This run uses the ASAP7 PDK with modified .lib files. The gates' delay, capacitance and power values were changed, so the results differ from those of the original ASAP7. The other PDK files (.lef, .gds, wire RC) are unchanged.

<file path="src/rtl/lfsr_stream_gen.sv">
// Parametrised LFSR stream generator: Fibonacci/Galois, OUT_BITS per handshake, lockup detect.
// Optional handshake period counter enabled by defining LFSR_PERIOD_CNT_EN.
module lfsr_stream_gen #(
    parameter int unsigned      WIDTH        = 16,
    parameter int unsigned      OUT_BITS     = 1,
    parameter logic [WIDTH-1:0] DEFAULT_SEED = WIDTH'(16'h0001),
    parameter logic [WIDTH-1:0] DEFAULT_TAPS = WIDTH'(16'h002D)
) (
    input  logic                clk,
    input  logic                reset,
    input  logic                load,
    input  logic [WIDTH-1:0]    seed,
    input  logic [WIDTH-1:0]    taps,
    input  logic                mode,
    input  logic                en,
    input  logic                out_ready,
    output logic                out_valid,
    output logic [OUT_BITS-1:0] out_data,
    output logic [WIDTH-1:0]    state_o,
`ifdef LFSR_PERIOD_CNT_EN
    output logic                period_valid,
    output logic [WIDTH-1:0]    period_out,
`endif
    output logic                lockup
);

    typedef enum logic [1:0] {
        IDLE   = 2'd0,
        RUN    = 2'd1,
        LOCKED = 2'd2
    } fsm_t;

    fsm_t                fsm_q, fsm_d;
    logic [WIDTH-1:0]    state_q, state_d;
    logic [WIDTH-1:0]    taps_q, taps_d;
    logic                mode_q, mode_d;
    logic [WIDTH-1:0]    step_state;
    logic [OUT_BITS-1:0] step_bits;
    logic                handshake;

    // OUT_BITS single steps unrolled; bit i is the bit emitted by step i.
    always_comb begin
        step_state = state_q;
        step_bits  = '0;
        for (int i = 0; i < int'(OUT_BITS); i++) begin
            step_bits[i] = step_state[0];
            if (mode_q) begin
                step_state = (step_state >> 1) ^ ({WIDTH{step_state[0]}} & taps_q);
            end else begin
                step_state = {^(step_state & taps_q), step_state[WIDTH-1:1]};
            end
        end
    end

    // State register and configuration capture.
    always_ff @(posedge clk or posedge reset) begin
        if (reset) begin
            fsm_q   <= IDLE;
            state_q <= DEFAULT_SEED;
            taps_q  <= DEFAULT_TAPS;
            mode_q  <= 1'b0;
        end else begin
            fsm_q   <= fsm_d;
            state_q <= state_d;
            taps_q  <= taps_d;
            mode_q  <= mode_d;
        end
    end

    // Next state; a load masks out_valid so a colliding beat is never seen as transferred.
    always_comb begin
        fsm_d     = fsm_q;
        state_d   = state_q;
        taps_d    = taps_q;
        mode_d    = mode_q;
        out_valid = 1'b0;
        lockup    = 1'b0;
        handshake = 1'b0;

        case (fsm_q)
            IDLE:    out_valid = 1'b0;
            RUN:     out_valid = en & ~load;
            LOCKED:  lockup    = 1'b1;
            default: fsm_d     = IDLE;
        endcase

        handshake = out_valid & out_ready;

        if (load) begin
            state_d = seed;
            taps_d  = taps;
            mode_d  = mode;
            fsm_d   = (seed == '0) ? LOCKED : RUN;
        end else if (handshake) begin
            state_d = step_state;
            fsm_d   = (step_state == '0) ? LOCKED : RUN;
        end
    end

    assign out_data = step_bits;
    assign state_o  = state_q;

`ifdef LFSR_PERIOD_CNT_EN
    logic [WIDTH-1:0] seed_q;
    logic [WIDTH-1:0] cnt_q;
    logic [WIDTH-1:0] cnt_inc;

    assign cnt_inc = (cnt_q == '1) ? cnt_q : cnt_q + WIDTH'(1);

    // Handshakes since load; reports the count whenever the state returns to the loaded seed.
    always_ff @(posedge clk or posedge reset) begin
        if (reset) begin
            seed_q       <= DEFAULT_SEED;
            cnt_q        <= '0;
            period_valid <= 1'b0;
            period_out   <= '0;
        end else begin
            period_valid <= 1'b0;
            if (load) begin
                seed_q <= seed;
                cnt_q  <= '0;
            end else if (handshake) begin
                if (step_state == seed_q) begin
                    period_valid <= 1'b1;
                    period_out   <= cnt_inc;
                    cnt_q        <= '0;
                end else begin
                    cnt_q <= cnt_inc;
                end
            end
        end
    end
`endif

endmodule

</file>
<file path="config.mk">
export PLATFORM = asap7
export DESIGN_NAME = lfsr_stream_gen
export DESIGN_NICKNAME = d
export VERILOG_FILES = /design/src/rtl/lfsr_stream_gen.sv
export SDC_FILE = /design/constraint.sdc
export NUM_CORES = 1
export LEC_CHECK = 0
export BUFFER_PORTS_ARGS = -buffer_cell BUFx4_ASAP7_75t_R
export CAP_MARGIN = 15
export CELL_PAD_IN_SITES_DETAIL_PLACEMENT = 2
export CELL_PAD_IN_SITES_GLOBAL_PLACEMENT = 2
export CORE_AREA = 1 1 11.5 11.7
export CORNER = TC
export CTS_CLUSTER_DIAMETER = 5
export CTS_CLUSTER_SIZE = 16
export DETAILED_ROUTE_END_ITERATION = 7
export DIE_AREA = 0 0 12.5 12.7
export HOLD_SLACK_MARGIN = 6.0
export PLACE_DENSITY_LB_ADDON = 0.15
export SYNTH_ARGS = -nofsm -noshare
export SYNTH_HDL_FRONTEND = slang
export SYNTH_SLANG_ARGS = --single-unit
export TC_NLDM_LIB_FILES = /design/modified/asap7sc7p5t_AO_RVT_TT_nldm_211120.lib /design/modified/asap7sc7p5t_INVBUF_RVT_TT_nldm_220122.lib /design/modified/asap7sc7p5t_OA_RVT_TT_nldm_211120.lib /design/modified/asap7sc7p5t_SIMPLE_RVT_TT_nldm_211120.lib /design/modified/asap7sc7p5t_SEQ_RVT_TT_nldm_220123.lib
</file>
<file path="constraint.sdc">
# times in ps, capacitances in fF
create_clock -name clk -period 451 [get_ports clk]
set_input_delay 22.55 -clock clk [delete_from_list [all_inputs] [get_ports clk]]
set_output_delay 22.55 -clock clk [all_outputs]
set_load 2 [all_outputs]
</file>
<file path="asap7_excerpts/config.mk">
# Some lines of asap7/config.mk
# A value set with ?= is a default, which the design's own settings replace.
export DONT_USE_CELLS          = *x1p*_ASAP7* *xp*_ASAP7*
export DONT_USE_CELLS          += SDF* ICG*
export IO_PLACER_H             ?= M4
export IO_PLACER_V             ?= M5
export MIN_ROUTING_LAYER       ?= M2
export MIN_CLK_ROUTING_LAYER   ?= M4
export MAX_ROUTING_LAYER       ?= M7
</file>
<file path="asap7_excerpts/tech.lef">
# Some lines of asap7/lef/asap7_tech_1x_201209.lef
LAYER M1
  TYPE ROUTING ;
  DIRECTION VERTICAL ;
  PITCH 0.036 ;
  WIDTH 0.018 ;
END M1
LAYER M2
  TYPE ROUTING ;
  DIRECTION HORIZONTAL ;
  WIDTH 0.018 ;
  PITCH 0.045 0.036 ;
END M2
LAYER M3
  TYPE ROUTING ;
  DIRECTION VERTICAL ;
  PITCH 0.036 ;
  WIDTH 0.018 ;
END M3
LAYER M4
  TYPE ROUTING ;
  DIRECTION HORIZONTAL ;
  PITCH 0.048 ;
  WIDTH 0.024 ;
END M4
LAYER M5
  TYPE ROUTING ;
  DIRECTION VERTICAL ;
  PITCH 0.048 ;
  WIDTH 0.024 ;
END M5
LAYER M6
  TYPE ROUTING ;
  DIRECTION HORIZONTAL ;
  PITCH 0.064 ;
  WIDTH 0.032 ;
END M6
LAYER M7
  TYPE ROUTING ;
  DIRECTION VERTICAL ;
  PITCH 0.064 ;
  WIDTH 0.032 ;
  TYPE ROUTING ;
  DIRECTION VERTICAL ;
END M7
# Some lines of asap7/lef/asap7sc7p5t_28_R_1x_220121a.lef
SITE asap7sc7p5t
  CLASS CORE ;
  SIZE 0.054 BY 0.270 ;
END asap7sc7p5t
</file>
<file path="asap7_excerpts/setRC.tcl">
# Some lines of asap7/setRC.tcl
# kohm/um and fF/um, for estimates until the routed wires are extracted.
set_layer_rc -layer M2 -resistance 4.62311E-02 -capacitance 1.84542E-01
set_layer_rc -layer M3 -resistance 3.63251E-02 -capacitance 1.53955E-01
set_layer_rc -layer M4 -resistance 2.03083E-02 -capacitance 1.89434E-01
set_layer_rc -layer M5 -resistance 1.93005E-02 -capacitance 1.71593E-01
set_layer_rc -layer M6 -resistance 1.18619E-02 -capacitance 1.76146E-01
set_layer_rc -layer M7 -resistance 1.25311E-02 -capacitance 1.47030E-01
set_wire_rc -signal -resistance 3.23151E-02 -capacitance 1.73323E-01
set_wire_rc -clock -resistance 5.13971E-02 -capacitance 1.44549E-01
</file>
<file path="asap7_excerpts/modified/cells.lib">
/* Modified .lib (not the original ASAP7 values) */
/* Excerpt of the modified library that the flow read. It holds, for a selection of cell families,
   the type with the most total area after synthesis (run 1). Some cells of the worst setup path
   after synthesis (run 1) are included. Some of that path's arcs have their delay table, with only
   the index points near the path's slews and loads. Where several tables fit an arc's edges, the
   slowest sets its delay; tables that set no delay on this path are left out. Further tables are
   examples, with their first few index points only. All files have the units and conditions of the
   first. Other cells, attributes and tables are omitted. */
/* /design/modified/asap7sc7p5t_AO_RVT_TT_nldm_211120.lib (modified) */
library (asap7sc7p5t_AO_RVT_TT_nldm_211120) {
  delay_model : table_lookup;
  capacitive_load_unit (1,ff);
  leakage_power_unit : "1pW";
  time_unit : "1ps";
  voltage_unit : "1V";
  nom_voltage : 0.7;
  lu_table_template (delay_template_7x7_x1) {
    variable_1 : input_net_transition;
    variable_2 : total_output_net_capacitance;
  }
  cell (AO221x1_ASAP7_75t_R) {
    area : 0.1458;
    pin (Y) {
      direction : output;
      function : "(A1 * A2) + (B1 * B2) + (C)";
      timing () {
        related_pin : "B1";
        timing_sense : positive_unate;
        timing_type : combinational;
        when : "(A1 * !A2 * B2 * !C)";
        cell_fall (delay_template_7x7_x1) {
          index_1 ("5, 10");
          index_2 ("0.72, 1.44, 2.88");
          values ( \
            "27.6921, 31.3929, 37.4908", \
            "28.9831, 32.672, 38.7785" \
          );
        }
      }
    }
    pin (A1) {
      direction : input;
      capacitance : 0.462472;
    }
    pin (A2) {
      direction : input;
      capacitance : 0.428854;
    }
    pin (B1) {
      direction : input;
      capacitance : 0.507479;
    }
    pin (B2) {
      direction : input;
      capacitance : 0.475255;
    }
    pin (C) {
      direction : input;
      capacitance : 0.472025;
    }
  }
  cell (AO32x1_ASAP7_75t_R) {
    area : 0.11664;
    leakage_power () {
      value : 98.7268;
    }
    pin (Y) {
      direction : output;
      function : "(A1 * A2 * A3) + (B1 * B2)";
    }
    pin (A1) {
      direction : input;
      capacitance : 0.492351;
    }
    pin (A2) {
      direction : input;
      capacitance : 0.408535;
    }
    pin (A3) {
      direction : input;
      capacitance : 0.45602;
    }
    pin (B1) {
      direction : input;
      capacitance : 0.43419;
    }
    pin (B2) {
      direction : input;
      capacitance : 0.39311;
    }
  }
}
/* /design/modified/asap7sc7p5t_INVBUF_RVT_TT_nldm_220122.lib (modified) */
library (asap7sc7p5t_INVBUF_RVT_TT_nldm_211120) {
  lu_table_template (delay_template_7x7_x1) {
    variable_1 : input_net_transition;
    variable_2 : total_output_net_capacitance;
  }
  power_lut_template (power_template_7x7_x1) {
    variable_1 : input_transition_time;
    variable_2 : total_output_net_capacitance;
  }
  cell (BUFx2_ASAP7_75t_R) {
    area : 0.0729;
    leakage_power () {
      value : 91.4054;
    }
    pin (Y) {
      direction : output;
      function : "A";
      internal_power () {
        related_pin : "A";
        rise_power (power_template_7x7_x1) {
          index_1 ("5, 10, 20");
          index_2 ("1.44, 2.88");
          values ( \
            "0.175531, 0.183925", \
            "0.171849, 0.179547", \
            "0.164187, 0.1691" \
          );
        }
      }
    }
    pin (A) {
      direction : input;
      capacitance : 0.475508;
    }
  }
  cell (BUFx6f_ASAP7_75t_R) {
    area : 0.1458;
    pin (Y) {
      direction : output;
      function : "A";
      timing () {
        related_pin : "A";
        timing_sense : positive_unate;
        timing_type : combinational;
        cell_fall (delay_template_7x7_x1) {
          index_1 ("20, 40");
          index_2 ("2.88, 5.76, 11.52");
          values ( \
            "21.2604, 23.4789, 27.2467", \
            "27.2737, 29.6023, 33.501" \
          );
        }
      }
    }
    pin (A) {
      direction : input;
      capacitance : 1.07055;
    }
  }
  cell (INVx1_ASAP7_75t_R) {
    area : 0.04374;
    leakage_power () {
      value : 52.182;
    }
    pin (Y) {
      direction : output;
      function : "!A";
      timing () {
        related_pin : "A";
        timing_sense : negative_unate;
        timing_type : combinational;
        cell_rise (delay_template_7x7_x1) {
          index_1 ("5, 10, 20");
          index_2 ("0.72, 1.44, 2.88");
          values ( \
            "6.07829, 8.6603, 13.7064", \
            "7.65544, 10.222, 15.2354", \
            "10.202, 13.4364, 18.6248" \
          );
        }
      }
    }
    pin (A) {
      direction : input;
      capacitance : 0.768711;
    }
  }
}
/* /design/modified/asap7sc7p5t_OA_RVT_TT_nldm_211120.lib (modified) */
library (asap7sc7p5t_OA_RVT_TT_nldm_211120) {
  lu_table_template (delay_template_7x7_x1) {
    variable_1 : input_net_transition;
    variable_2 : total_output_net_capacitance;
  }
  cell (OA21x2_ASAP7_75t_R) {
    area : 0.10206;
    leakage_power () {
      value : 96.0239;
    }
    pin (Y) {
      direction : output;
      function : "(A1 * B) + (A2 * B)";
      timing () {
        related_pin : "B";
        timing_sense : positive_unate;
        timing_type : combinational;
        when : "(A1 * !A2)";
        cell_fall (delay_template_7x7_x1) {
          index_1 ("10, 20, 40, 80");
          index_2 ("1.44, 2.88");
          values ( \
            "17.5875, 20.3933", \
            "20.969, 23.7749", \
            "26.6908, 29.6033", \
            "34.5816, 37.7161" \
          );
        }
      }
    }
    pin (A1) {
      direction : input;
      capacitance : 0.593512;
    }
    pin (A2) {
      direction : input;
      capacitance : 0.625833;
    }
    pin (B) {
      direction : input;
      capacitance : 0.61274;
    }
  }
}
/* /design/modified/asap7sc7p5t_SIMPLE_RVT_TT_nldm_211120.lib (modified) */
library (asap7sc7p5t_SIMPLE_RVT_TT_nldm_211120) {
  lu_table_template (delay_template_7x7_x1) {
    variable_1 : input_net_transition;
    variable_2 : total_output_net_capacitance;
  }
  power_lut_template (power_template_7x7_x1) {
    variable_1 : input_transition_time;
    variable_2 : total_output_net_capacitance;
  }
  cell (AND2x2_ASAP7_75t_R) {
    area : 0.08748;
    leakage_power () {
      value : 94.3652;
    }
    pin (Y) {
      direction : output;
      function : "(A * B)";
      timing () {
        related_pin : "A";
        timing_sense : positive_unate;
        timing_type : combinational;
        cell_rise (delay_template_7x7_x1) {
          index_1 ("5, 10");
          index_2 ("1.44, 2.88, 5.76");
          values ( \
            "23.9384, 28.3526, 36.0218", \
            "25.4305, 29.8314, 37.5302" \
          );
        }
      }
    }
    pin (A) {
      direction : input;
      capacitance : 0.454326;
    }
    pin (B) {
      direction : input;
      capacitance : 0.494743;
    }
  }
  cell (NAND2x1_ASAP7_75t_R) {
    area : 0.08748;
    leakage_power () {
      value : 90.3231;
    }
    pin (Y) {
      direction : output;
      function : "(!A) + (!B)";
    }
    pin (A) {
      direction : input;
      capacitance : 1.31694;
    }
    pin (B) {
      direction : input;
      capacitance : 1.31714;
    }
  }
  cell (NAND3x1_ASAP7_75t_R) {
    area : 0.16038;
    pin (Y) {
      direction : output;
      function : "(!A) + (!B) + (!C)";
      timing () {
        related_pin : "C";
        timing_sense : negative_unate;
        timing_type : combinational;
        cell_rise (delay_template_7x7_x1) {
          index_1 ("10, 20, 40, 80");
          index_2 ("0.72, 1.44, 2.88");
          values ( \
            "17.744, 21.1804, 27.7484", \
            "21.846, 25.1295, 31.7791", \
            "29.5521, 33.4201, 40.1301", \
            "40.8467, 46.1005, 55.0273" \
          );
        }
      }
    }
    pin (A) {
      direction : input;
      capacitance : 1.72046;
    }
    pin (B) {
      direction : input;
      capacitance : 1.67624;
    }
    pin (C) {
      direction : input;
      capacitance : 1.60664;
    }
  }
  cell (NOR2x1_ASAP7_75t_R) {
    area : 0.08748;
    leakage_power () {
      value : 46.7758;
    }
    pin (Y) {
      direction : output;
      function : "(!A * !B)";
      timing () {
        related_pin : "A";
        timing_sense : negative_unate;
        timing_type : combinational;
        cell_rise (delay_template_7x7_x1) {
          index_1 ("5, 10");
          index_2 ("0.72, 1.44");
          values ( \
            "11.4902, 14.9637", \
            "13.3517, 16.8526" \
          );
        }
      }
    }
    pin (A) {
      direction : input;
      capacitance : 1.05143;
    }
    pin (B) {
      direction : input;
      capacitance : 1.06804;
    }
  }
  cell (OR3x1_ASAP7_75t_R) {
    area : 0.08748;
    leakage_power () {
      value : 64.2112;
    }
    pin (Y) {
      direction : output;
      function : "(A) + (B) + (C)";
    }
    pin (A) {
      direction : input;
      capacitance : 0.627;
    }
    pin (B) {
      direction : input;
      capacitance : 0.586246;
    }
    pin (C) {
      direction : input;
      capacitance : 0.586549;
    }
  }
  cell (OR4x1_ASAP7_75t_R) {
    area : 0.10206;
    pin (Y) {
      direction : output;
      function : "(A) + (B) + (C) + (D)";
      timing () {
        related_pin : "B";
        timing_sense : positive_unate;
        timing_type : combinational;
        cell_fall (delay_template_7x7_x1) {
          index_1 ("20, 40");
          index_2 ("0.72, 1.44, 2.88");
          values ( \
            "55.9291, 61.9903, 71.8159", \
            "62.8436, 68.8843, 78.7703" \
          );
        }
      }
    }
    pin (A) {
      direction : input;
      capacitance : 0.631946;
    }
    pin (B) {
      direction : input;
      capacitance : 0.584966;
    }
    pin (C) {
      direction : input;
      capacitance : 0.580644;
    }
    pin (D) {
      direction : input;
      capacitance : 0.601266;
    }
  }
  cell (TIEHIx1_ASAP7_75t_R) {
    area : 0.04374;
    leakage_power () {
      value : 0.491026;
    }
    pin (H) {
      direction : output;
      function : "1";
    }
  }
  cell (XNOR2x2_ASAP7_75t_R) {
    area : 0.16038;
    leakage_power () {
      value : 219.979;
    }
    pin (Y) {
      direction : output;
      function : "(A * B) + (!A * !B)";
      timing () {
        related_pin : "A";
        timing_sense : positive_unate;
        timing_type : combinational;
        when : "B";
        cell_rise (delay_template_7x7_x1) {
          index_1 ("5, 10, 20");
          index_2 ("1.44, 2.88");
          values ( \
            "22.3441, 26.115", \
            "23.5222, 27.2926", \
            "25.8161, 29.574" \
          );
        }
      }
      internal_power () {
        related_pin : "B";
        when : "!A";
        rise_power (power_template_7x7_x1) {
          index_1 ("5, 10, 20");
          index_2 ("1.44, 2.88");
          values ( \
            "0.426031, 0.43285", \
            "0.422587, 0.429123", \
            "0.417515, 0.424051" \
          );
        }
      }
    }
    pin (A) {
      direction : input;
      capacitance : 0.933749;
    }
    pin (B) {
      direction : input;
      capacitance : 0.902734;
    }
  }
}
/* /design/modified/asap7sc7p5t_SEQ_RVT_TT_nldm_220123.lib (modified) */
library (asap7sc7p5t_SEQ_RVT_TT_nldm_220123) {
  lu_table_template (delay_template_7x7) {
    variable_1 : input_net_transition;
    variable_2 : total_output_net_capacitance;
  }
  power_lut_template (passive_power_template_7x1) {
    variable_1 : input_transition_time;
  }
  cell (DFFASRHQNx1_ASAP7_75t_R) {
    area : 0.37908;
    leakage_power () {
      value : 311.639;
    }
    pin (QN) {
      direction : output;
      function : "IQN";
      timing () {
        related_pin : "CLK";
        timing_sense : non_unate;
        timing_type : rising_edge;
        cell_fall (delay_template_7x7) {
          index_1 ("5, 10");
          index_2 ("0.72, 1.44");
          values ( \
            "66.9649, 74.4102", \
            "69.1556, 76.6181" \
          );
        }
      }
    }
    pin (CLK) {
      direction : input;
      capacitance : 0.560108;
      internal_power () {
        when : "(!D * !RESETN * !SETN * !QN)";
        rise_power (passive_power_template_7x1) {
          index_1 ("5, 10, 20");
          values ( \
            "0.275024, 0.272031, 0.267005" \
          );
        }
      }
    }
    pin (D) {
      direction : input;
      capacitance : 0.679632;
    }
    pin (RESETN) {
      direction : input;
      capacitance : 0.895146;
    }
    pin (SETN) {
      direction : input;
      capacitance : 1.30613;
    }
    ff (IQN,IQNN) {
      clear : "!SETN";
      clocked_on : "CLK";
      next_state : "!D";
      preset : "!RESETN";
    }
  }
}
</file>
(results with the modified .lib)
# Cells and area after synthesis (run 1), for the excerpt's cell types
[synth_cells_by_type] cell_type="DFFASRHQNx1" n=35 total_area_um2=13.268
[synth_cells_by_type] cell_type="XNOR2x2" n=21 total_area_um2=3.368
[synth_cells_by_type] cell_type="BUFx2" n=33 total_area_um2=2.406
[synth_cells_by_type] cell_type="OR3x1" n=24 total_area_um2=2.100
[synth_cells_by_type] cell_type="OA21x2" n=19 total_area_um2=1.939
[synth_cells_by_type] cell_type="NAND2x1" n=21 total_area_um2=1.837
[synth_cells_by_type] cell_type="AO32x1" n=14 total_area_um2=1.633
[synth_cells_by_type] cell_type="INVx1" n=35 total_area_um2=1.531
[synth_cells_by_type] cell_type="NOR2x1" n=13 total_area_um2=1.137
[synth_cells_by_type] cell_type="AO221x1" n=6 total_area_um2=0.875
[synth_cells_by_type] cell_type="AND2x2" n=9 total_area_um2=0.787
[synth_cells_by_type] cell_type="OR4x1" n=6 total_area_um2=0.612
[synth_cells_by_type] cell_type="BUFx6f" n=2 total_area_um2=0.292
[synth_cells_by_type] cell_type="NAND3x1" n=1 total_area_um2=0.160
[synth_cells_by_type] cell_type="TIEHIx1" n=1 total_area_um2=0.044
[synth_cells_by_type] cell_type="types not in the excerpt (15)" n=58 total_area_um2=6.474
[synth_cells_by_type] cell_type="total" n=298 total_area_um2=38.462

# Slew, load and delay along the worst setup path after synthesis (run 1)
# Ideal clock, no wire load.
[synth_launch] kind="reg2reg" launch_clk_at_ps=0.0
[synth_arcs] cell_type="DFFASRHQNx1" pins="CLK->QN" edges="rise->fall" in_slew_ps=0.0 load_fF=1.07 arc_delay_ps=68.4 out_arrival_ps=68.4
[synth_arcs] cell_type="BUFx6f" pins="A->Y" edges="fall->fall" in_slew_ps=31.2 load_fF=5.24 arc_delay_ps=26.5 out_arrival_ps=94.9
[synth_arcs] cell_type="OR2x6" pins="B->Y" edges="fall->fall" in_slew_ps=11.3 load_fF=3.44 arc_delay_ps=41.7 out_arrival_ps=136.6
[synth_arcs] cell_type="OR5x1" pins="E->Y" edges="fall->fall" in_slew_ps=17.9 load_fF=0.60 arc_delay_ps=70.5 out_arrival_ps=207.1
[synth_arcs] cell_type="OA21x2" pins="B->Y" edges="fall->fall" in_slew_ps=22.8 load_fF=0.51 arc_delay_ps=19.9 out_arrival_ps=227.1
[synth_arcs] cell_type="AO221x1" pins="B1->Y" edges="fall->fall" in_slew_ps=7.9 load_fF=0.62 arc_delay_ps=27.9 out_arrival_ps=255.0
[synth_arcs] cell_type="OR3x1" pins="A->Y" edges="fall->fall" in_slew_ps=11.9 load_fF=1.17 arc_delay_ps=44.1 out_arrival_ps=299.1
[synth_arcs] cell_type="OR4x1" pins="B->Y" edges="fall->fall" in_slew_ps=22.4 load_fF=1.53 arc_delay_ps=63.4 out_arrival_ps=362.5
[synth_arcs] cell_type="NAND3x1" pins="C->Y" edges="fall->rise" in_slew_ps=29.8 load_fF=0.68 arc_delay_ps=25.4 out_arrival_ps=387.9
[synth_path_end] arrival_ps=387.9 t_required_ps=416.6 slack_ps=28.6

(results with the modified .lib)
==> results.sh, run 1 <==
export IMPL_critical_path_max_stage_delay_ps=92
export IMPL_stdcell_count=546
export IMPL_crit_family="simple AND/OR/NAND/NOR gates"
export IMPL_finalSetupTns_ps=0
export IMPL_crit_required_ps=483
export IMPL_clk_pin_slew_worst_paths_ps=40
export IMPL_dpl_instance_area_um2=48.1
export IMPL_final_hold_viol_count=0
export IMPL_area_growth_pct=41.5
export IMPL_cts_buffers=5
export IMPL_layout_common_cells="73 x BUFx2, 56 x BUFx4, 39 x BUFx3"
export IMPL_via_per_inst=6.14
export IMPL_gp_congestion=0.544
export IMPL_avgSynthCellArea_um2=0.129
export IMPL_row_count=39
export IMPL_total_power_mw=0.311
export IMPL_cp_slowest_cell="DFFASRHQNx1"
export IMPL_grt_total_usage_pct=8.84
export IMPL_power_density_nw_per_um2=5720
export IMPL_endpoint_kind="flip-flop"
export IMPL_dp_cells=463
export IMPL_pwr_share_seq_pct=31.5
export IMPL_startpoint_type="flip-flop"
export IMPL_cts_tree="done"
export IMPL_die_x_um=12.5
export IMPL_max_cap_viol_count=0
export IMPL_dpl_worst_slack_ps=14.4
export IMPL_hold_path_class="primary input to asynchronous set/reset pin"
export IMPL_ys_seq_area_share_pct=34.5
export IMPL_utilization_pct=49.6
export IMPL_dr_wl_m3_um=576
export IMPL_initial_core_util_pct=35.0
export IMPL_antennaDiodeCount=0
export IMPL_wl_m2_um=462
export IMPL_finalCritPeriodShare_pct=98.9
export IMPL_dieArea_um2=159
export IMPL_final_setup_viol_count=0
export IMPL_clockBufferDepth=2
export IMPL_crit_type="flip-flop to flip-flop"
export IMPL_grt_ovfl_total=0
export IMPL_status="finished clean"
export IMPL_grt_max_degree=43
export IMPL_final_area_um2=54.4
export IMPL_p_sw_mw=0.116
export IMPL_ant_nets=0
export IMPL_p_comb_share_pct=50.0
export IMPL_remaining_drc_errors=0
export IMPL_cts_root_buf="BUFx2"
export IMPL_setup_ws_ps=5.00
export IMPL_wl_m4_um=66
export IMPL_wire_per_inst_um=2.08
export IMPL_fmax_mhz=2240
export IMPL_final_common_cell="BUFx2"
export IMPL_critical_path_peak_fanout=6
export IMPL_num_vias=3352
export IMPL_worstPathBufferInverterCount=1
export IMPL_cts_sinks=35
export IMPL_worstSkewPairLatency_ps=57
export IMPL_ys_seq_elements=35
export IMPL_relSlewSlack_pct=48.4
export IMPL_port_buffers=56
export IMPL_ir_worst_vdd_uv=1520
export IMPL_htreeDepth=2
export IMPL_drt_initial_drc_count=87
export IMPL_dp_hpwl_um=843
export IMPL_netlist_area_um2=38.5
export IMPL_core_region_area_um2=110
export IMPL_drt_pass1_iter_count=3
export IMPL_finClkSkew_ps=5.65
export IMPL_totalWireLength_um=1140
export IMPL_nets=506
export IMPL_min_period_ps=446
export IMPL_cp_common_cell="OR3x1"
export IMPL_p_int_mw=0.195
export IMPL_slew_viol_final=0
export IMPL_clock_power_share_pct=18.5
export IMPL_power_leakage_nw=31.1
export IMPL_ys_types=30
export IMPL_cp_arrival_ps=478
export IMPL_worst_slew_pin_slew_ps=165
export IMPL_layout_drive_gt1_share_pct=50.9
export IMPL_hold_ws_ps=8.52
export IMPL_io_pin_count=57
export IMPL_worstPathCellList="OR2x6 > BUFx6f > OR3x1 > OA21x2 > AO221x1 > OR3x1 > OR4x1 > NAND3x1"
export IMPL_syn_inst=298
export IMPL_grt_pass1_vias=3418
export IMPL_die_height_um=12.7
export IMPL_grt_first_pass_wirelength_um=1740
export IMPL_switching_share_pct=37.3
export IMPL_yosysWarnings=1
kinds of logic (layout without fill, tap and decap cells):
kind of cell / after synthesis / after routing / synth area share, %
flops: 35 / 35 / 34.5
xor+xnor: 26 / 26 / 10.8
simple gates: 91 / 91 / 21.7
other cells: 1 / 35 / 0.114
buf+inv: 71 / 207 / 11.2
compound gates: 74 / 74 / 21.6
per-layer routing:
metal / up-vias / GRT usage (%) / share of wire [%]
M3: 146 / 18.5 / 51
M7: - / 0 / 0
M1: 1305 / - / -
M6: 0 / 0 / 0
M4: 30 / 2.15 / 5.8
M5: 0 / 2.29 / 2.8
M2: 1871 / 20.0 / 41
power by group through the flow:
| stage | combinational, mW | clock, mW | sequential [mW] |
|---|---|---|---|
| final | 0.156 | 0.0577 | 0.0980 |
| after global routing | 0.162 | 0.0614 | 0.0987 |
| after CTS | 0.152 | 0.0588 | 0.0979 |
| after detailed placement | 0.141 | 0 | 0.101 |
| after floorplan | 0.109 | 0 | 0.0958 |
| after global placement | 0.139 | 0 | 0.101 |
flip-flops by register name, indices dropped and copies added, names as in the netlist:
| signal | count |
|---|---|
| taps_q | 16 |
| state_o | 16 |
| fsm_q | 2 |
| mode_q | 1 |
path summary, 6_finish.rpt:
check / startpoint / to / slack, ps / cells past startpoint
worst min register to register: taps_q[10] / taps_q[10] / 89 / 2
max in group asynchronous: reset / state_o[9] / 329 / 4
worst min-delay path: reset / taps_q[8] / 9 / 3
min in group clk: seed[15] / state_o[15] / 9 / 3
worst max-delay path: state_o[0] / fsm_q[1] / 5 / 8
worst max register to register: state_o[0] / fsm_q[1] / 5 / 8
synth_stat cells:
master / count / area (um2)
OR4x1: 6 / 0.612
NAND3x1: 1 / 0.160
AO21x1: 12 / 1.05
BUFx3: 1 / 0.0875
AO33x2: 1 / 0.146
OR3x1: 24 / 2.10
INVx1: 35 / 1.53
AOI22x1: 1 / 0.146
AOI21x1: 2 / 0.233
OR5x1: 4 / 0.467
NAND2x1: 21 / 1.84
TIEHIx1: 1 / 0.0437
AND4x1: 1 / 0.102
OA22x2: 1 / 0.146
DFFASRHQNx1: 35 / 13.3
OAI22x1: 2 / 0.292
OR2x2: 6 / 0.525
OA21x2: 19 / 1.94
AO32x1: 14 / 1.63
XNOR2x2: 21 / 3.37
BUFx2: 33 / 2.41
XOR2x2: 5 / 0.802
BUFx6f: 2 / 0.292
AND2x2: 9 / 0.787
OR2x6: 1 / 0.175
AO221x1: 6 / 0.875
AND3x1: 5 / 0.437
OA211x2: 3 / 0.350
OAI21x1: 13 / 1.52
NOR2x1: 13 / 1.14
worst register-to-register path, delay by kind of cell, from the launching register on:
| kind | cells | stage delay, ps |
|---|---|---|
| flip-flops | 1 | 92 |
| AO/OA/AOI/OAI | 2 | 57 |
| buffers and inverters | 1 | 22 |
| AND/OR/NAND/NOR | 5 | 250 |
area by class of cell:
class                   instances  area, um2
tie cells                      35       1.53
repair buffers                165       14.4
inverters                      35       1.53
clock inverters                 1     0.0583
fillers                       786       55.3
multi-input cells             191       20.8
flip-flops and latches         35       13.3
clock buffers                   6      0.569
well taps                      78       2.27
timing repair:
action	CTS	global route
hold endpoints to repair	44	3
setup endpoints to repair	0	1
hold buffers	65	3
resized for setup	0	3
setup buffers	0	8
Note: power is estimated with default switching activity, not from simulation.
==> run 2: changes to the inputs <==
Settings changed: BUFFER_PORTS_ARGS -buffer_cell BUFx4_ASAP7_75t_R to unset, CORE_AREA 1 1 11.5 11.7 to 1 1 10.8 11, DIE_AREA 0 0 12.5 12.7 to 0 0 11.8 12, DONT_BUFFER_PORTS set to 1.
(results with the modified .lib)
==> run 2 against run 1 <==
Against the previous run: the flow now finishes with violations (negative setup slack); global-route usage grew 2.4 points; worst setup slack lost 21 ps; hold slack gained 0.096 ps; critical endpoint unchanged; largest cell class unchanged.
==> results.sh, run 2 (synthesized netlist as in run 1, its figures left out) <==
export IMPL_rsz0062_at_grt="true"
export IMPL_drt_pass1_iter_count=4
export IMPL_final_hold_viol_count=0
export IMPL_cts_tree="done"
export IMPL_setup_ws_ps=-15.6
export IMPL_max_cap_viol_count=0
export IMPL_cts_root_buf="BUFx2"
export IMPL_layout_common_cells="135 x BUFx2, 44 x BUFx3, 35 x DFFASRHQNx1, 35 x TIEHIx1, 34 x INVx1"
export IMPL_grt_ovfl_total=0
export IMPL_clockBufferDepth=2
export IMPL_min_period_ps=467
export IMPL_area_growth_pct=38.6
export IMPL_worstPathBufferInverterCount=1
export IMPL_critical_path_peak_fanout=5
export IMPL_grt_pass1_vias=3415
export IMPL_drt_initial_drc_count=107
export IMPL_fmax_mhz=2140
export IMPL_violations="negative setup slack"
export IMPL_wire_per_inst_um=2.96
export IMPL_finalCritPeriodShare_pct=103
export IMPL_dp_hpwl_um=792
export IMPL_startpoint_type="flip-flop"
export IMPL_crit_family="simple AND/OR/NAND/NOR gates"
export IMPL_status="complete, but fails checks"
export IMPL_totalWireLength_um=1630
export IMPL_ir_worst_vdd_uv=1470
export IMPL_port_buffers=0
export IMPL_htreeDepth=2
export IMPL_crit_required_ps=483
export IMPL_via_per_inst=7.16
export IMPL_cp_common_cell="OR3x1"
export IMPL_hold_path_class="primary input to flip-flop"
export IMPL_r2r_setup_slack_ps=-16
export IMPL_die_height_um=12
export IMPL_finClkSkew_ps=6.79
export IMPL_critical_path_max_stage_delay_ps=97
export IMPL_cp_slowest_cell="DFFASRHQNx1"
export IMPL_utilization_pct=56.1
export IMPL_final_common_cell="BUFx2"
export IMPL_dr_wl_m3_um=825
export IMPL_antennaDiodeCount=0
export IMPL_final_setup_viol_count=1
export IMPL_nets=515
export IMPL_initial_core_util_pct=40.5
export IMPL_wl_m4_um=188
export IMPL_row_count=36
export IMPL_cts_buffers=5
export IMPL_clk_pin_slew_worst_paths_ps=45
export IMPL_worst_slew_pin_slew_ps=191
export IMPL_layout_drive_gt1_share_pct=52.1
export IMPL_worstPathCellList="BUFx3 > OR3x1 > OR3x1 > AO21x1 > AO221x1 > OR3x1 > OR4x1 > NAND3x1"
export IMPL_relSlewSlack_pct=40.4
export IMPL_die_x_um=11.8
export IMPL_total_power_mw=0.321
export IMPL_worstSkewPairLatency_ps=58
export IMPL_endpoint_kind="flip-flop"
export IMPL_wl_m2_um=560
export IMPL_grt_max_degree=43
export IMPL_ant_nets=0
export IMPL_num_vias=3936
export IMPL_cp_arrival_ps=499
export IMPL_remaining_drc_errors=0
export IMPL_grt_first_pass_wirelength_um=1960
export IMPL_cts_resized_gates=0
export IMPL_power_density_nw_per_um2=6010
export IMPL_dpl_worst_slack_ps=12.1
export IMPL_dieArea_um2=142
export IMPL_gp_congestion=0.549
export IMPL_crit_type="flip-flop to flip-flop"
export IMPL_core_region_area_um2=95.0
export IMPL_grt_total_usage_pct=11.3
export IMPL_power_leakage_nw=29.6
export IMPL_io_pin_count=57
export IMPL_cts_sinks=35
export IMPL_slew_viol_final=0
run 2: where the power goes:
group          switching, mW  total [mW]  internal (mW)  leakage, nW
clock                 0.0405      0.0625         0.0220        0.565
combinational         0.0766       0.158         0.0816         22.3
sequential            0.0124       0.100         0.0875         6.81
total                  0.129       0.321          0.191         29.6
run 2: path summary, 6_finish.rpt:
check                      startpoint     endpoint  cells past startpoint
min in group asynchronous       reset    taps_q[0]                      4
hold / removal                   load  state_o[11]                      4
setup / recovery               mode_q     fsm_q[1]                      8
hold reg to reg              fsm_q[0]     fsm_q[0]                      2
setup reg to reg               mode_q     fsm_q[1]                      8
max in group asynchronous       reset  state_o[12]                      5
run 2: what timing repair did:
action,CTS,global route
setup buffers,0,8
hold buffers,102,28
endpoints found under the setup margin,0,1
hold endpoints to repair,51,19
run 2: tightest hold or removal path, stage by stage:
cell and delay (ps):
AO32x1 17, BUFx2 18, AO21x1 18, BUFx2 19
run 2: metal layers:
layer	vias up	share of wire, %	GRT usage (%)
M1	1324	-	-
M2	2220	34	25.9
M3	348	51	22.8
M4	42	12	3.03
M5	2	3.1	3.31
M6	0	0.062	0
M7	-	0	0
run 2: metrics by stage:
stage	hold slack (ps)	std cells	area [um2]	setup TNS (ps)
floorplan	28.2	332	39.9	0
global placement	28.4	404	42.4	0
detailed placement	28.5	404	42.4	0
CTS	-10.9	514	50.6	0
global route	6.40	550	53.3	-19.0
finish	8.62	550	53.3	-15.6
run 2: layout make-up:
class                           count  area, um2
Timing Repair Buffer              174       13.3
Tie cell                           35       1.53
Multi-Input combinational cell    191       20.8
Clock buffer                        6      0.569
Clock inverter                      2      0.131
Sequential cell                    35       13.3
Inverter                           35       1.55
Tap cell                           72       2.10
Fill cell                         731       41.7
==> run 3: changes to the inputs <==
Settings changed: CTS_CLUSTER_SIZE 16 to 12, SETUP_SLACK_MARGIN set to 50.0.
(results with the modified .lib)
==> run 3 against run 2 <==
Against the previous run: the flow still finishes with violations (negative setup slack); largest power group unchanged; critical endpoint unchanged; utilization decreased by 0.71 points; fmax grew 2.5%; register-to-register slack improved by 11 ps; clock power increased by 1%; power fell by 1.4%; final cell count down 1.6%; largest cell class unchanged; cell area is 1.3% lower; worst setup slack gained 11 ps; sequential cell count unchanged; non-clock buffer count down 9; first-iteration DRC count down 31%; clock-buffer cell count is the same; critical path type unchanged.
==> results.sh, run 3 (synthesized netlist as in run 1, its figures left out) <==
export IMPL_clockBufferDepth=2
export IMPL_crit_family="simple AND/OR/NAND/NOR gates"
export IMPL_rsz0062_at_grt="true"
export IMPL_dieArea_um2=142
export IMPL_grt_pass1_vias=3455
export IMPL_cp_common_cell="OR3x1"
export IMPL_fmax_mhz=2200
export IMPL_cts_tree="done"
export IMPL_dpl_instance_area_um2=42.2
export IMPL_power_density_nw_per_um2=6000
export IMPL_total_power_mw=0.316
export IMPL_worstSkewPairLatency_ps=58
export IMPL_crit_required_ps=485
export IMPL_ir_worst_vdd_uv=1620
export IMPL_final_setup_viol_count=1
export IMPL_cts_buffers=5
export IMPL_row_count=36
export IMPL_grt_total_usage_pct=11.4
export IMPL_startpoint_type="flip-flop"
export IMPL_hold_path_class="primary input to flip-flop"
export IMPL_cts_sinks=35
export IMPL_ant_nets=0
export IMPL_endpoint_kind="flip-flop"
export IMPL_rr_worst_depth=6
export IMPL_layout_common_cells="129 x BUFx2, 40 x BUFx3, 35 x DFFASRHQNx1, 35 x TIEHIx1, 34 x INVx1"
export IMPL_power_leakage_nw=29.2
export IMPL_worstPathCellList="OR3x1 > OR3x1 > AO221x1 > OR3x1 > OR4x1 > NAND3x1"
export IMPL_violations="negative setup slack"
export IMPL_critical_path_max_stage_delay_ps=119
export IMPL_htreeDepth=2
export IMPL_critical_path_peak_fanout=5
export IMPL_totalWireLength_um=1470
export IMPL_drt_pass1_iter_count=4
export IMPL_grt_ovfl_total=0
export IMPL_num_vias=3720
export IMPL_io_pin_count=57
export IMPL_min_period_ps=455
export IMPL_r2r_end="fsm_q[1]"
export IMPL_relSlewSlack_pct=47.8
export IMPL_wire_per_inst_um=2.72
export IMPL_core_region_area_um2=95.0
export IMPL_finalSetupTns_ps=-4.17
export IMPL_max_cap_viol_count=0
export IMPL_area_growth_pct=36.8
export IMPL_antennaDiodeCount=0
export IMPL_hp_start="taps[2]"
export IMPL_dpl_worst_slack_ps=15.1
export IMPL_remaining_drc_errors=0
export IMPL_fill_cells=734
export IMPL_worstPathBufferInverterCount=0
export IMPL_regToRegStartpoint="taps_q[3]"
export IMPL_setup_ws_ps=-4.17
export IMPL_nets=506
export IMPL_clk_pin_slew_worst_paths_ps=48
export IMPL_cp_arrival_ps=489
export IMPL_via_per_inst=6.88
export IMPL_min_to="taps_q[2]"
export IMPL_port_buffers=0
export IMPL_die_height_um=12
export IMPL_cts_root_buf="BUFx2"
export IMPL_final_hold_viol_count=0
export IMPL_grt_first_pass_wirelength_um=1970
export IMPL_layout_drive_gt1_share_pct=51.2
export IMPL_stdcell_count=541
export IMPL_final_area_um2=52.6
export IMPL_status="complete, but fails checks"
export IMPL_dp_cells=401
export IMPL_die_x_um=11.8
export IMPL_gp_congestion=0.531
export IMPL_grt_max_degree=43
export IMPL_initial_core_util_pct=40.5
export IMPL_finalCritPeriodShare_pct=101
export IMPL_dp_hpwl_um=792
export IMPL_drt_initial_drc_count=74
export IMPL_cp_slowest_cell="DFFASRHQNx1"
export IMPL_slew_viol_final=0
export IMPL_final_common_cell="BUFx2"
export IMPL_cp_startpoint="taps_q[3]"
export IMPL_worst_slew_pin_slew_ps=167
export IMPL_crit_type="flip-flop to flip-flop"
export IMPL_r2r_setup_slack_ps=-4
export IMPL_finClkSkew_ps=6.49
export IMPL_min_path_cells=4
[run 3: power by group]
part,switching [mW],internal (mW)
Sequential,0.0114,0.0875
Combinational,0.0740,0.0800
Clock,0.0410,0.0220
Total,0.126,0.190
[run 3: timing repair]
action	4_1_cts	5_1_grt
setup buffers	6	2
hold endpoints to repair	48	24
endpoints found under the setup margin	2	2
hold buffers	101	23
pin swaps	3	2
resized for setup	0	1
[run 3: worst max-delay path by stage]
stage,endpoint,slack [ps],cells after the start
floorplan,fsm_q[1],32,8
global placement,fsm_q[1],19,7
detailed placement,fsm_q[1],15,7
CTS,fsm_q[1],18,7
global route,fsm_q[1],-11,6
finish,fsm_q[1],-4,6
[run 3: area by class of cell]
cell class | instances | area [um2] | area share [%]
Inverter | 35 | 1.55 | 2.94
Sequential cell | 35 | 13.3 | 25.2
Clock inverter | 2 | 0.131 | 0.249
Clock buffer | 6 | 0.569 | 1.08
Timing Repair Buffer | 165 | 12.7 | 24.0
Tie cell | 35 | 1.53 | 2.91
Multi-Input combinational cell | 191 | 20.8 | 39.6
Tap cell | 72 | 2.10 | 3.99
[run 3: through the flow]
step	hold slack, ps	util [%]
after floorplan	28.2	-
after global placement	28.4	44.4
after detailed placement	28.5	44.4
after CTS	-9.79	53.4
after global routing	6.79	55.4
final	6.63	55.4
[run 3: metal layers]
| layer | vias up | track usage [%] | wire (um) |
|---|---|---|---|
| M1 | 1306 | - | - |
| M2 | 2103 | 24.9 | 503 |
| M3 | 273 | 24.3 | 780 |
| M4 | 38 | 2.72 | 134 |
| M5 | 0 | 3.11 | 53 |
| M6 | 0 | 0 | 0 |
| M7 | - | 0 | 0 |
[run 3: tightest hold or removal path, cell delays in order]
cell    delay (ps)
BUFx2           15
BUFx2           18
OA21x2          21
BUFx2           18
